This run uses the IHP SG13G2 PDK with a modified .lib file. The gates' delay, capacitance and power values were changed, so the results differ from those of the original IHP SG13G2. The other PDK files (.lef, .gds, wire RC) are unchanged.

## config.mk

```make
export PLATFORM = ihp-sg13g2
export DESIGN_NAME = palette_encoder
export DESIGN_NICKNAME = d
export VERILOG_FILES = /design/src/rtl/palette_encoder.sv
export SDC_FILE = /design/constraint.sdc
export NUM_CORES = 1
export LEC_CHECK = 0
export BUFFER_PORTS_ARGS = -buffer_cell sg13g2_buf_1
export CAP_MARGIN = 20
export CORE_MARGIN = 30
export CORE_UTILIZATION = 45
export CTS_BUF_LIST = sg13g2_buf_8 sg13g2_buf_16
export DETAILED_ROUTE_END_ITERATION = 8
export LIB_FILES = /design/modified/sg13g2_stdcell_typ_1p20V_25C.lib
export PLACE_DENSITY_LB_ADDON = 0.2
export SLEW_MARGIN = 20
export SYNTH_ARGS = -nofsm -noshare
export SYNTH_HDL_FRONTEND = slang
export SYNTH_SLANG_ARGS = --single-unit
```

## constraint.sdc

```tcl
create_clock -name Clk -period 5.2 [get_ports Clk]
set_clock_uncertainty 0.15 [all_clocks]
set_input_delay 0.52 -clock Clk [delete_from_list [all_inputs] [get_ports Clk]]
set_output_delay 0.52 -clock Clk [all_outputs]
set_load 0.1 [all_outputs]
```

## src/rtl/palette_encoder.sv

```systemverilog
// Nearest-colour search over a fixed 16-entry 12-bit RGB palette.
// One palette entry is scored per cycle, and the search stops early when an exact match is found.
module palette_encoder (
    input  logic       Clk,
    input  logic       Reset,
    input  logic       in_valid,
    input  logic [3:0] in_red,
    input  logic [3:0] in_green,
    input  logic [3:0] in_blue,
    output logic       in_ready,
    output logic       out_valid,
    input  logic       out_ready,
    output logic [3:0] out_index,
    output logic [5:0] out_dist,
    output logic       out_exact
);

    typedef enum logic [1:0] {IDLE, SEARCH, DONE} state_t;

    state_t      state;
    state_t      next_state;
    logic [11:0] rgb_q;
    logic [3:0]  i;
    logic        issue_done;
    logic        cand_vld;
    logic [5:0]  cand_dist;
    logic [3:0]  cand_idx;
    logic [5:0]  best_dist;
    logic [3:0]  best_idx;
    logic [5:0]  entry_dist;
    logic        better;
    logic        exit_now;

    function automatic logic [11:0] palette(input logic [3:0] idx);
        logic [11:0] c;
        case (idx)
            4'd0:    c = 12'h110;
            4'd1:    c = 12'h662;
            4'd2:    c = 12'h5BE;
            4'd3:    c = 12'hA82;
            4'd4:    c = 12'h112;
            4'd5:    c = 12'h134;
            4'd6:    c = 12'h000;
            4'd7:    c = 12'h432;
            4'd8:    c = 12'hD10;
            4'd9:    c = 12'hEA1;
            4'd10:   c = 12'h221;
            4'd11:   c = 12'h48B;
            4'd12:   c = 12'h521;
            4'd13:   c = 12'h161;
            4'd14:   c = 12'h111;
            default: c = 12'h357;
        endcase
        return c;
    endfunction

    function automatic logic [3:0] abs_diff(input logic [3:0] a, input logic [3:0] b);
        return (a > b) ? (a - b) : (b - a);
    endfunction

    function automatic logic [5:0] manhattan(input logic [11:0] a, input logic [11:0] b);
        return {2'b00, abs_diff(a[11:8], b[11:8])}
             + {2'b00, abs_diff(a[7:4],  b[7:4])}
             + {2'b00, abs_diff(a[3:0],  b[3:0])};
    endfunction

    // Scoring is pipelined: entry i is scored into cand_* and compared against the best one cycle later.
    always_comb begin
        entry_dist = manhattan(rgb_q, palette(i));
        better     = cand_vld && (cand_dist < best_dist);
        exit_now   = cand_vld && ((cand_dist == 6'd0) || (cand_idx == 4'd15));
    end

    always_ff @(posedge Clk) begin
        if (Reset) begin
            state <= IDLE;
        end else begin
            state <= next_state;
        end
    end

    always_comb begin
        next_state = state;
        case (state)
            IDLE:    if (in_valid)  next_state = SEARCH;
            SEARCH:  if (exit_now)  next_state = DONE;
            DONE:    if (out_ready) next_state = IDLE;
            default: next_state = IDLE;
        endcase
    end

    always_ff @(posedge Clk) begin
        if (Reset) begin
            rgb_q      <= 12'h000;
            i          <= 4'd0;
            issue_done <= 1'b0;
            cand_vld   <= 1'b0;
            cand_dist  <= 6'd0;
            cand_idx   <= 4'd0;
            best_dist  <= 6'd0;
            best_idx   <= 4'd0;
        end else begin
            case (state)
                IDLE: begin
                    if (in_valid) begin
                        rgb_q      <= {in_red, in_green, in_blue};
                        i          <= 4'd0;
                        issue_done <= 1'b0;
                        cand_vld   <= 1'b0;
                        best_dist  <= 6'd63;
                        best_idx   <= 4'd0;
                    end
                end
                SEARCH: begin
                    cand_vld  <= !issue_done && !exit_now;
                    cand_dist <= entry_dist;
                    cand_idx  <= i;
                    // The counter parks on 15 instead of wrapping once the last entry has been issued.
                    if (!issue_done) begin
                        if (i == 4'd15) begin
                            issue_done <= 1'b1;
                        end else begin
                            i <= i + 4'd1;
                        end
                    end
                    if (better) begin
                        best_dist <= cand_dist;
                        best_idx  <= cand_idx;
                    end
                end
                default: ;
            endcase
        end
    end

    always_comb begin
        in_ready  = (state == IDLE);
        out_valid = (state == DONE);
        out_index = best_idx;
        out_dist  = best_dist;
        out_exact = (state == DONE) && (best_dist == 6'd0);
    end

endmodule

```

## ihp-sg13g2_excerpts/config.mk

```make
# From ihp-sg13g2/config.mk (excerpt)
# The design's config.mk overrides what is set with ?=.
export DONT_USE_CELLS += \
sg13g2_lgcp_1 \
sg13g2_sighold \
sg13g2_slgcp_1 \
sg13g2_dfrbp_2
export CORE_MARGIN ?= 17.5
export PLACE_DENSITY ?= 0.65
export MIN_ROUTING_LAYER    ?= Metal2
export MAX_ROUTING_LAYER    ?= Metal5
```

## ihp-sg13g2_excerpts/tech.lef

```lef
# From ihp-sg13g2/lef/sg13g2_tech.lef (excerpt)
LAYER Metal1
  TYPE ROUTING ;
  DIRECTION HORIZONTAL ;
  PITCH 0.42 ;
  WIDTH 0.16 ;
END Metal1
LAYER Metal2
  TYPE ROUTING ;
  DIRECTION VERTICAL ;
  PITCH 0.48 ;
  WIDTH 0.20 ;
END Metal2
LAYER Metal3
  TYPE ROUTING ;
  DIRECTION HORIZONTAL ;
  PITCH 0.42 ;
  WIDTH 0.20 ;
END Metal3
LAYER Metal4
  TYPE ROUTING ;
  DIRECTION VERTICAL ;
  PITCH 0.48 ;
  WIDTH 0.20 ;
END Metal4
LAYER Metal5
  TYPE ROUTING ;
  DIRECTION HORIZONTAL ;
  PITCH 0.42 ;
  WIDTH 0.20 ;
END Metal5
# From ihp-sg13g2/lef/sg13g2_stdcell.lef (excerpt)
SITE CoreSite
  CLASS CORE ;
  SIZE 0.48 BY 3.78 ;
END CoreSite
```

## ihp-sg13g2_excerpts/setRC.tcl

```tcl
# From ihp-sg13g2/setRC.tcl (excerpt)
# kohm/um and pF/um, for estimates until the routed wires are extracted.
set_layer_rc -layer Metal2 -resistance 2.53519E-03 -capacitance 1.69121E-04
set_layer_rc -layer Metal3 -resistance 1.54329E-03 -capacitance 1.82832E-04
set_layer_rc -layer Metal4 -resistance 6.31424E-04 -capacitance 1.66454E-04
set_layer_rc -layer Metal5 -resistance 6.84051E-04 -capacitance 8.57431E-05
set_wire_rc -signal -resistance 2.07259E-03 -capacitance 1.73072E-04
set_wire_rc -clock -resistance 2.48603E-03 -capacitance 1.44812E-04
```

## ihp-sg13g2_excerpts/modified/cells.lib

```liberty
/* Modified .lib (not the original IHP SG13G2 values) */
/* An excerpt, not the whole library; the values are the modified ones that the flow read. It holds,
   for a selection of cell families, the type with the most instances after synthesis of run 1. It
   also covers part of the worst setup path after synthesis of run 1. Some of that path's arcs have
   their delay table, with only the index points near the path's slews and loads. Where several
   tables fit an arc's edges, the slowest sets its delay; tables that set no delay on this path are
   left out. Further tables are examples, with their first few index points only. Other cells,
   attributes and tables are omitted. */
/* /design/modified/sg13g2_stdcell_typ_1p20V_25C.lib (modified) */
library (sg13g2_stdcell_typ_1p20V_25C) {
  delay_model : table_lookup;
  capacitive_load_unit (1,pf);
  leakage_power_unit : "1pW";
  time_unit : "1ns";
  voltage_unit : "1V";
  nom_voltage : 1.2;
  power_lut_template (POWER_7x7ds1) {
    variable_1 : input_transition_time;
    variable_2 : total_output_net_capacitance;
  }
  lu_table_template (TIMING_DELAY_7x7ds1) {
    variable_1 : input_net_transition;
    variable_2 : total_output_net_capacitance;
  }
  power_lut_template (passive_POWER_7x1ds1) {
    variable_1 : input_transition_time;
  }
  cell (sg13g2_a21oi_1) {
    area : 9.072;
    cell_leakage_power : 98.4502;
    pin (Y) {
      direction : "output";
      function : "!((A1*A2)+B1)";
      timing () {
        related_pin : "B1";
        timing_sense : negative_unate;
        timing_type : combinational;
        when : "(A1 * !A2)";
        cell_fall (TIMING_DELAY_7x7ds1) {
          index_1 ("0.0186, 0.0966, 0.174");
          index_2 ("0.001, 0.0234, 0.039");
          values ( \
            "0.029162, 0.0974026, 0.142895", \
            "0.0577035, 0.157885, 0.207349", \
            "0.0728915, 0.203075, 0.261066" \
          );
        }
      }
      internal_power () {
        related_pin : "B1";
        rise_power (POWER_7x7ds1) {
          index_1 ("0.0186, 0.0966, 0.174");
          index_2 ("0.001, 0.0234, 0.039");
          values ( \
            "0.00271188, 0.00325296, 0.00320304", \
            "0.00264, 0.00295201, 0.00301009", \
            "0.00282622, 0.00285944, 0.0029314" \
          );
        }
      }
    }
    pin (A1) {
      direction : "input";
      capacitance : 0.00286322;
    }
    pin (A2) {
      direction : "input";
      capacitance : 0.00289702;
    }
    pin (B1) {
      direction : "input";
      capacitance : 0.00273438;
    }
  }
  cell (sg13g2_and2_1) {
    area : 9.072;
    cell_leakage_power : 137.61;
    pin (X) {
      direction : "output";
      function : "(A*B)";
      timing () {
        related_pin : "B";
        timing_sense : positive_unate;
        timing_type : combinational;
        cell_rise (TIMING_DELAY_7x7ds1) {
          index_1 ("1.263, 2.5074");
          index_2 ("0.001, 0.0234");
          values ( \
            "0.339321, 0.467425", \
            "0.436604, 0.593266" \
          );
        }
      }
    }
    pin (A) {
      direction : "input";
      capacitance : 0.00236458;
    }
    pin (B) {
      direction : "input";
      capacitance : 0.00235859;
    }
  }
  cell (sg13g2_buf_1) {
    area : 7.2576;
    cell_leakage_power : 150.031;
    pin (X) {
      direction : "output";
      function : "A";
      timing () {
        related_pin : "A";
        timing_sense : positive_unate;
        timing_type : combinational;
        cell_rise (TIMING_DELAY_7x7ds1) {
          index_1 ("0.0186, 0.0966, 0.174");
          index_2 ("0.001, 0.0234");
          values ( \
            "0.0944317, 0.219099", \
            "0.157651, 0.283533", \
            "0.197197, 0.32448" \
          );
        }
      }
    }
    pin (A) {
      direction : "input";
      capacitance : 0.00217285;
    }
  }
  cell (sg13g2_dfrbpq_1) {
    area : 48.9888;
    cell_leakage_power : 500.306;
    pin (Q) {
      direction : "output";
      function : "IQ";
      timing () {
        related_pin : "CLK";
        timing_sense : non_unate;
        timing_type : rising_edge;
        cell_fall (TIMING_DELAY_7x7ds1) {
          index_1 ("0.0186, 0.0966");
          index_2 ("0.001, 0.0234");
          values ( \
            "0.185142, 0.250942", \
            "0.230273, 0.296224" \
          );
        }
      }
    }
    pin (CLK) {
      direction : "input";
      capacitance : 0.00307434;
      internal_power () {
        rise_power (passive_POWER_7x1ds1) {
          index_1 ("0.0186, 0.0966, 0.174");
          values ( \
            "0.0112677, 0.0108737, 0.0109006" \
          );
        }
      }
    }
    pin (D) {
      direction : "input";
      capacitance : 0.00157578;
    }
    pin (RESET_B) {
      direction : "input";
      capacitance : 0.00564619;
    }
    ff (IQ,IQN) {
      clear : "RESET_B'";
      clocked_on : "CLK";
      next_state : "D";
    }
  }
  cell (sg13g2_inv_1) {
    area : 5.4432;
    cell_leakage_power : 98.915;
    pin (Y) {
      direction : "output";
      function : "!(A)";
      timing () {
        related_pin : "A";
        timing_sense : negative_unate;
        timing_type : combinational;
        cell_fall (TIMING_DELAY_7x7ds1) {
          index_1 ("0.0186, 0.0966, 0.174, 0.3294");
          index_2 ("0.001, 0.0234");
          values ( \
            "0.0369839, 0.134196", \
            "0.0738126, 0.219201", \
            "0.0937566, 0.282525", \
            "0.118981, 0.377282" \
          );
        }
      }
    }
    pin (A) {
      direction : "input";
      capacitance : 0.00301082;
    }
  }
  cell (sg13g2_mux2_1) {
    area : 18.144;
    cell_leakage_power : 337.484;
    pin (X) {
      direction : "output";
      function : "(!S*A0)+(S*A1)";
      timing () {
        related_pin : "A0";
        timing_sense : positive_unate;
        timing_type : combinational;
        cell_rise (TIMING_DELAY_7x7ds1) {
          index_1 ("0.0186, 0.0966");
          index_2 ("0.001, 0.0234, 0.039");
          values ( \
            "0.0855388, 0.162, 0.210062", \
            "0.12399, 0.200812, 0.248977" \
          );
        }
      }
    }
    pin (A0) {
      direction : "input";
      capacitance : 0.00261372;
    }
    pin (A1) {
      direction : "input";
      capacitance : 0.00271153;
    }
    pin (S) {
      direction : "input";
      capacitance : 0.00474729;
    }
  }
  cell (sg13g2_nand2_1) {
    area : 7.2576;
    cell_leakage_power : 92.62;
    pin (Y) {
      direction : "output";
      function : "!(A*B)";
      timing () {
        related_pin : "A";
        timing_sense : negative_unate;
        timing_type : combinational;
        cell_rise (TIMING_DELAY_7x7ds1) {
          index_1 ("0.0186, 0.0966");
          index_2 ("0.001, 0.0234");
          values ( \
            "0.0270344, 0.103364", \
            "0.0520097, 0.15412" \
          );
        }
      }
      internal_power () {
        related_pin : "B";
        rise_power (POWER_7x7ds1) {
          index_1 ("0.0186, 0.0966, 0.174");
          index_2 ("0.001, 0.0234, 0.039");
          values ( \
            "0.00174552, 0.00187754, 0.00185545", \
            "0.00160901, 0.00175573, 0.00176038", \
            "0.00171311, 0.00170054, 0.00173375" \
          );
        }
      }
    }
    pin (A) {
      direction : "input";
      capacitance : 0.00265506;
    }
    pin (B) {
      direction : "input";
      capacitance : 0.00273987;
    }
  }
  cell (sg13g2_nor2_1) {
    area : 7.2576;
    cell_leakage_power : 97.0205;
    pin (Y) {
      direction : "output";
      function : "!(A+B)";
      timing () {
        related_pin : "B";
        timing_sense : negative_unate;
        timing_type : combinational;
        cell_rise (TIMING_DELAY_7x7ds1) {
          index_1 ("0.0186, 0.0966, 0.174");
          index_2 ("0.001, 0.0234");
          values ( \
            "0.0698241, 0.330731", \
            "0.114887, 0.40028", \
            "0.139228, 0.465805" \
          );
        }
      }
    }
    pin (A) {
      direction : "input";
      capacitance : 0.00301027;
    }
    pin (B) {
      direction : "input";
      capacitance : 0.00288987;
    }
  }
  cell (sg13g2_o21ai_1) {
    area : 9.072;
    cell_leakage_power : 233.018;
    pin (Y) {
      direction : "output";
      function : "!((A1+A2)*B1)";
      timing () {
        related_pin : "A1";
        timing_sense : negative_unate;
        timing_type : combinational;
        cell_rise (TIMING_DELAY_7x7ds1) {
          index_1 ("0.0186, 0.0966");
          index_2 ("0.001, 0.0234");
          values ( \
            "0.0721888, 0.241517", \
            "0.102976, 0.276515" \
          );
        }
      }
    }
    pin (A1) {
      direction : "input";
      capacitance : 0.00333783;
    }
    pin (A2) {
      direction : "input";
      capacitance : 0.00330719;
    }
    pin (B1) {
      direction : "input";
      capacitance : 0.00317753;
    }
  }
  cell (sg13g2_or2_1) {
    area : 9.072;
    cell_leakage_power : 122.938;
    pin (X) {
      direction : "output";
      function : "(A+B)";
    }
    pin (A) {
      direction : "input";
      capacitance : 0.00244406;
    }
    pin (B) {
      direction : "input";
      capacitance : 0.00227415;
    }
  }
  cell (sg13g2_or3_1) {
    area : 12.7008;
    pin (X) {
      direction : "output";
      function : "(A+B+C)";
      timing () {
        related_pin : "C";
        timing_sense : positive_unate;
        timing_type : combinational;
        cell_rise (TIMING_DELAY_7x7ds1) {
          index_1 ("0.0966, 0.174, 0.3294");
          index_2 ("0.001, 0.0234");
          values ( \
            "0.115809, 0.199585", \
            "0.144275, 0.229531", \
            "0.184351, 0.273986" \
          );
        }
      }
    }
    pin (A) {
      direction : "input";
      capacitance : 0.00256829;
    }
    pin (B) {
      direction : "input";
      capacitance : 0.00250235;
    }
    pin (C) {
      direction : "input";
      capacitance : 0.00237905;
    }
  }
  cell (sg13g2_tiehi) {
    area : 7.2576;
    cell_leakage_power : 54.5821;
    pin (L_HI) {
      direction : "output";
      function : "1";
    }
  }
  cell (sg13g2_xnor2_1) {
    area : 14.5152;
    cell_leakage_power : 259.04;
    pin (Y) {
      direction : "output";
      function : "!(A^B)";
      timing () {
        related_pin : "A";
        timing_sense : non_unate;
        timing_type : combinational;
        cell_rise (TIMING_DELAY_7x7ds1) {
          index_1 ("0.0186, 0.0966, 0.174");
          index_2 ("0.001, 0.0234");
          values ( \
            "0.0630995, 0.216241", \
            "0.0950478, 0.253556", \
            "0.114895, 0.285786" \
          );
        }
      }
    }
    pin (A) {
      direction : "input";
      capacitance : 0.00640884;
    }
    pin (B) {
      direction : "input";
      capacitance : 0.00580067;
    }
  }
}
```

The following results are with the modified .lib, not the original.
; The excerpt's cells in the synthesized netlist of run 1
[synth_cell_usage]
columns = lib_cell, n, total_area_um2
row1 = nand2_1, 62, 450.0
row2 = dfrbpq_1, 52, 2547.4
row3 = a21oi_1, 48, 435.5
row4 = o21ai_1, 39, 353.8
row5 = nor2_1, 37, 268.5
row6 = inv_1, 21, 114.3
row7 = and2_1, 13, 117.9
row8 = buf_1, 12, 87.1
row9 = xnor2_1, 11, 159.7
row10 = or2_1, 7, 63.5
row11 = or3_1, 3, 38.1
row12 = mux2_1, 1, 18.1
row13 = tiehi, 1, 7.3
row14 = other types (27), 197, 2314.6
row15 = all cells, 504, 6975.8

; Slew, load and delay along the worst setup path after synthesis of run 1
; OpenSTA, ideal clock, no wires.
[synth_launch]
path_type = reg2reg
launch_clock_arrival_ns = 0.0000
[synth_arcs]
columns = lib_cell, pins, edge_in_out, in_slew_ns, fanout, output_load_pF, arc_delay_ns
row1 = dfrbpq_1, CLK->Q, rise->fall, 0.0000, 6, 0.0171, 0.2218
row2 = nor2_1, A->Y, fall->rise, 0.0729, 3, 0.1053, 1.3117
row3 = and2_1, B->X, rise->rise, 1.7030, 1, 0.0022, 0.3811
row4 = buf_1, A->X, rise->rise, 0.0816, 5, 0.0133, 0.2145
row5 = or3_1, C->X, rise->rise, 0.1236, 1, 0.0026, 0.1316
row6 = buf_2, A->X, rise->rise, 0.0321, 8, 0.0238, 0.1854
row7 = inv_1, A->Y, rise->fall, 0.1135, 2, 0.0055, 0.1094
row8 = buf_2, A->X, fall->fall, 0.0757, 10, 0.0307, 0.2435
row9 = nor2_1, A->Y, fall->rise, 0.1136, 1, 0.0028, 0.1572
row10 = a21oi_1, B1->Y, rise->fall, 0.1032, 1, 0.0028, 0.0673
row11 = nor2_1, B->Y, fall->rise, 0.0816, 1, 0.0016, 0.1133
[synth_capture]
arrival_ns = 3.1369
t_required_ns = 4.8843
slack_ns = 1.7474

The following results are with the modified .lib, not the original.
==> reports/qor.yml, run 1 <==
ctsHoldBuffers: 0
dp_hpwl_um: 10000
numCtsBuffers: 9
power.leakage_nw: 475
dp_cells: 572
die_w_um: 185
viasPerCell: 5.87
cts_tree: "done"
timing.final.ws_setup_ns: 1.89
grt_pass1_vias: 3366
maxSlewViolCount: 0
drt_first_pass_iters: 4
synthMuxAreaShare: 0.00260
route.detailed.drc: 0
powerDensity_nw_per_um2: 137
reg2regPathDepth: 12
min_period_ns: 3.31
placed_cell_area_um2: 7240
relSlewSlack: 0.666
worst_pin_slew_ns: 0.838
dp_slack_ns: 1.98
ant_nets: 0
synth_xor_area_frac: 0.0354
grt.total_usage: 0.0493
fin_crit_sh: 0.636
port_buffers: 28
die_h_um: 185
synth_area_leaders: "dfrbpq_1 37%, nand2_1 6.5%, a21oi_1 6.2%"
die_area_um2: 34000
cts.repair.resized: 0
irDropWorstVdd_v: 0.00173
grt_pass1_wl_um: 20000
drive_gt1_frac: 0.0598
startpoint: "state[0]$_SDFFE_PP0P_"
crit_fanout: 8
avgSynthCellArea_um2: 13.8
clk_pin_slew_worst_paths_ns: 0.06
fin_util: 0.499
yosys_warnings: 1
antenna_found_initial: 0
outcome: "finished, final reports clean"
design.core.area_um2: 15000
via_count: 3432
drt-metal2-wl_um: 7000
hold_violations: 0
final_area_um2: 7470
drtIter0Drc: 220
r2r_slack_ns: 1.89
reg2reg_from: "state[0]$_SDFFE_PP0P_"
tns_ns: 0
io-pin-count: 29
htree_num_levels: 3
yosysTopAreaCellShare: 0.365
synth_seq_area_share: 0.365
netlist_area_um2: 6980
gp_congestion: 0.466
cts_root_buf: "buf_8"
drt_wl_total_um: 12300
grt_max_degree: 9
yosys_most_used_dff: "dfrbpq_1"
n_antenna_cell: 0
wl_per_cell_um: 21.0
route.metal3.wl_um: 5030
rsz0062_at_grt: "no"
dr_wl_metal4_um: 271
cts_buffer_depth: 2
path_class: "reg2reg"
cp-end-kind: "register"
clk_latency_ns: 0.38
cts_setup_buffers: 0
layout.nets: 599
cp.required_ns: 5.26
synth_cells: 504
setup_viol: 0
n_tap_cell: 0
fmax_ghz: 0.302
synth_compound_area_frac: 0.172
grt_overflow: 0
rows: 32
maxCapViolCount: 0
cp_data_arrival_time_ns: 3.36
cts.sinks: 52
ys_seq_elements: 52
layout.cells.non_filler: 585
area.growth.synth_to_final_pct: 7.13
min_path_type: "reg2reg"
synth_comb_area_leader: "simple AND/OR/NAND/NOR gates"
drv_fanout: 0
yosys.area_share.simple: 0.335
cp-start-kind: "register"
fillers: 934
ys_types: 40
start_util: 0.466
synth_top_area_cell: "dfrbpq_1"
==> final cells by class <==
cell class,instances,area (um^2),share of cell area
Multi-Input combinational cell,392,3800,0.509
Tie cell,52,377,0.0505
Timing Repair Buffer,54,392,0.0524
Clock buffer,9,212,0.0284
Sequential cell,52,2550,0.341
Inverter,22,122,0.0163
Clock inverter,4,21.8,0.00291
==> logic make-up (layout without fill, tap and decap cells) <==
logic type	Yosys count	count (layout)
other cells	1	52
xor+xnor	17	17
buf+inv	59	89
mux	1	1
flops	52	52
compound gates	120	120
simple gates	254	254
==> placed cells by master, fill, tap and decap left out, drive strengths merged, types with 9 or more instances in the layout <==
cell type / n
nor2b: 34
dfrbpq: 52
a21oi: 49
a21o: 9
nor2: 38
xnor2: 11
nand2b: 20
inv: 26
tiehi: 52
o21ai: 39
nand2: 62
or2: 11
and2: 13
buf: 63
nor3: 31
nand3: 10
a22oi: 15
==> layer usage <==
metal	track usage	part of all wire
Metal2	0.129	0.57
Metal5	0	0
Metal3	0.0746	0.41
Metal4	0	0.022
==> where the power goes <==
part	switching [W]	total [W]	internal, W
Sequential	0.0000185	0.000595	0.000576
Combinational	0.000138	0.000219	0.0000806
Clock	0.000105	0.000209	0.000104
Total	0.000262	0.00102	0.000761
==> worst max-delay path, cell delays in order (launching register included) <==
cell	delay, ns
dfrbpq_1	0.30
nor2b_1	0.34
buf_1	0.37
o21ai_1	0.09
nand2b_1	0.12
or3_1	0.13
a21oi_1	0.08
o21ai_1	0.22
buf_1	0.36
inv_2	0.26
nor2_1	0.36
o21ai_1	0.19
o21ai_1	0.14
==> worst min path at each step <==
stage	from	depth (start not counted)	slack, ns	to
2_1_floorplan	i[3]$_SDFFE_PP0P_	2	0.20	cand_idx[3]$_SDFFE_PP0P_
3_3_place_gp	out_index[2]$_SDFFE_PP0P_	2	0.21	out_index[2]$_SDFFE_PP0P_
3_5_place_dp	out_index[0]$_SDFFE_PP0P_	2	0.21	out_index[0]$_SDFFE_PP0P_
4_1_cts	in_red[1]	3	0.22	rgb_q[9]$_SDFFE_PP0P_
5_1_grt	in_red[0]	3	0.23	rgb_q[8]$_SDFFE_PP0P_
6_report	out_index[0]$_SDFFE_PP0P_	2	0.23	out_index[0]$_SDFFE_PP0P_
==> cells in the mapped netlist (all sizes together) (9+ instances only) <==
cell type and n:
or2 11, xnor2 11, dfrbpq 52, nor2b 34
inv 22, a21o 9, buf 37, nor3 31
nand3 10, nand2 62, o21ai 39, nand2b 20
a22oi 15, and2 13, a21oi 49, nor2 38
==> metrics by stage <==
| step | hold WS, ns | total power, W |
|---|---|---|
| 2_1_floorplan | 0.200 | 0.000791 |
| 3_3_place_gp | 0.207 | 0.000819 |
| 3_5_place_dp | 0.208 | 0.000824 |
| 4_1_cts | 0.215 | 0.00103 |
| 5_1_grt | 0.228 | 0.00107 |
| 6_report | 0.226 | 0.00102 |
(Power assumes the default switching activity.)
==> inputs of run 2 (changes only) <==
--- a/config.mk
+++ b/config.mk
@@ -5,6 +5,7 @@
 export SDC_FILE = /design/constraint.sdc
 export NUM_CORES = 1
 export LEC_CHECK = 0
+export ABC_AREA = 1
 export BUFFER_PORTS_ARGS = -buffer_cell sg13g2_buf_1
 export CAP_MARGIN = 20
 export CORE_MARGIN = 30
==> constraint.sdc (replaced) <==
create_clock -name Clk -period 2.95 [get_ports Clk]
set_clock_uncertainty 0.15 [all_clocks]
set_input_delay 0.295 -clock Clk [delete_from_list [all_inputs] [get_ports Clk]]
set_output_delay 0.295 -clock Clk [all_outputs]
set_load 0.1 [all_outputs]
The following results are with the modified .lib, not the original.
==> run 2 against run 1 <==
- sequential share of layout area is 3.5 points higher
- combinational power grew to 2.6 times the previous value
- critical path depth grew 6
- utilization increased by 2.7 points
- global-route usage down 0.17 points
- largest cell class unchanged
- largest power group unchanged
==> reports/qor.yml, run 2 <==
placed_cell_area_um2: 6550
crit_fanout: 4
dp_hpwl_um: 8660
layout_common_cells: "89 x nand2_1, 65 x inv_1, 58 x o21ai_1, 52 x dfrbpq_1, 52 x tiehi"
synthMuxAreaShare: 0
netlist_area_um2: 5890
fin_crit_sh: 0.878
drv_fanout: 0
power_w: 0.00202
use_metal2: 0.126
pwr-share-clk: 0.180
power_frac_seq: 0.541
ctsHoldBuffers: 0
outcome: "finished, final reports clean"
htree_num_levels: 3
synth_comb_area_leader: "simple AND/OR/NAND/NOR gates"
via_count: 2879
area.growth.synth_to_final_pct: 15.1
design.core.area_um2: 12900
grt_pass1_wl_um: 17200
reg2reg_from: "rgb_q[0]$_SDFFE_PP0P_"
rsz0062_at_grt: "no"
cp-start-kind: "register"
fin_util: 0.526
top_usage_layer: "Metal2"
ant_nets: 0
viasPerCell: 5.28
clk_latency_ns: 0.37
cts.sinks: 52
tns_ns: 0
synth_area_leaders: "dfrbpq_1 43%, nand2_1 11%, o21ai_1 8.9%"
cts_setup_buffers: 0
irDropWorstVdd_v: 0.00533
yosysTopAreaCellShare: 0.432
setup_viol: 0
swShare: 0.288
maxCapViolCount: 0
min_period_ns: 2.59
drtIter0Drc: 74
avgSynthCellArea_um2: 13.2
grt_max_degree: 9
grt_pass1_vias: 2922
ys_seq_elements: 52
yosys.area_share.simple: 0.256
r2r_slack_ns: 0.36
cts.repair.resized: 0
grt_util_metal4: 0
cts_root_buf: "buf_8"
reg2regPathDepth: 18
grt.total_usage: 0.0477
drt_wl_total_um: 10300
yosys_most_used_dff: "dfrbpq_1"
synth_cells: 445
powerDensity_nw_per_um2: 297
port_buffers: 28
worst_pin_slew_ns: 0.820
internal-power_w: 0.00144
cp-end-kind: "register"
synth_xor_area_frac: 0.0567
io-pin-count: 29
synth_top_area_cell: "dfrbpq_1"
die_h_um: 174
cts_buffer_depth: 2
r2r-end: "cand_dist[4]$_SDFFE_PP0P_"
multi_input_area_um2: 2870
grt_overflow: 0
rows: 30
clk_pin_slew_worst_paths_ns: 0.07
yosys_warnings: 1
power.share.combinational: 0.279
start_util: 0.457
final_common_cell: "nand2_1"
hold_violations: 0
numCtsBuffers: 9
yosys-top-cells-count: "89 x nand2_1, 61 x inv_1, 58 x o21ai_1"
route.detailed.drc: 0
ys_types: 24
synth_seq_area_share: 0.432
relSlewSlack: 0.673
post-synth-top-count-cell: "nand2_1"
fmax_ghz: 0.386
final_area_um2: 6780
n_antenna_cell: 0
wl_per_cell_um: 19.0
maxSlewViolCount: 0
hold_start: "in_blue[1]"
hold_path_end: "rgb_q[1]$_SDFFE_PP0P_"
gp_congestion: 0.472
cp_data_arrival_time_ns: 2.66
drive_gt1_frac: 0.0826
seqCellArea_um2: 2550
path_class: "reg2reg"
fillers: 775
whs_path_depth: 3
die_area_um2: 30400
switching_power_w: 0.000582
die_w_um: 174
use_metal3: 0.0706
cp.required_ns: 3.02
n_tap_cell: 0
antenna_found_initial: 0
synth_compound_area_frac: 0.172
min_path_type: "in2reg"
layout.nets: 559
power.leakage_nw: 401
drt_first_pass_iters: 4
cts_tree: "done"
[run 2: changes by cell type after synthesis, moves of 8 or more]
cell      change
a221oi_1      -8
a22oi_1      -15
and2_1       -11
buf_4        -10
inv_1        +40
nand2_1      +27
nand2_2      +20
nand3_1      +23
nor2_1       -31
nor2b_1      -22
nor2b_2      -11
nor3_1       -28
o21ai_1      +19
[run 2: logic make-up after synthesis]
kind of cell,Yosys count
simple gates,179
xor+xnor,23
flops,52
buf+inv,80
compound gates,110
other cells,1
[run 2: worst max-delay path by stage]
| stage | cells past startpoint | startpoint | to |
|---|---|---|---|
| floorplan | 15 | state[0]$_SDFFE_PP0P_ | register |
| global placement | 18 | register | cand_dist[4]$_SDFFE_PP0P_ |
| detailed placement | 19 | register | cand_dist[4]$_SDFFE_PP0P_ |
| CTS | 18 | register | cand_dist[4]$_SDFFE_PP0P_ |
| global route | 17 | register | cand_dist[4]$_SDFFE_PP0P_ |
| finish | 18 | rgb_q[0]$_SDFFE_PP0P_ | cand_dist[4]$_SDFFE_PP0P_ |
[run 2: through the flow]
stage,hold slack [ns],setup slack [ns],std cells
floorplan,0.206,0.174,496
global placement,0.217,0.452,532
detailed placement,0.221,0.397,532
CTS,0.0282,0.372,545
global route,0.0445,0.0148,545
finish,0.0510,0.360,545
[run 2: cell type report]
| class | count | area share |
|---|---|---|
| clock buffers | 9 | 0.0313 |
| clock inverters | 4 | 0.00321 |
| inverters | 69 | 0.0586 |
| multi-input cells | 312 | 0.423 |
| flip-flops and latches | 52 | 0.376 |
| tie cells | 52 | 0.0557 |
| repair buffers | 47 | 0.0527 |
[run 2: metal layers]
layer	vias to the layer above	routed length [um]
Metal2	1205	6040
Metal1	1612	-
Metal5	-	0
Metal4	0	255
Metal3	62	4040
[run 2: power groups by stage]
stage | Combinational [W] | Sequential (W) | Clock (W)
2_1_floorplan | 0.000428 | 0.00113 | 0
3_3_place_gp | 0.000549 | 0.00111 | 0
3_5_place_dp | 0.000562 | 0.00111 | 0
4_1_cts | 0.000564 | 0.00109 | 0.000374
5_1_grt | 0.000639 | 0.00110 | 0.000397
6_report | 0.000562 | 0.00109 | 0.000363
[run 2: worst max-delay path, stage by stage, from the launching register on]
cell and delay (ns):
dfrbpq_1 0.25, inv_2 0.07, nand2_1 0.06, inv_1 0.09
nor2_1 0.23, nand3_1 0.19, nand2_1 0.11, nand2_1 0.10
nand2_1 0.09, nand2_1 0.10, a21oi_1 0.19, nand3_1 0.22
nand3_1 0.11, nand2_2 0.09, nand2_1 0.07, nand2_1 0.08
nand2_2 0.05, nand3_1 0.09, a21oi_1 0.10
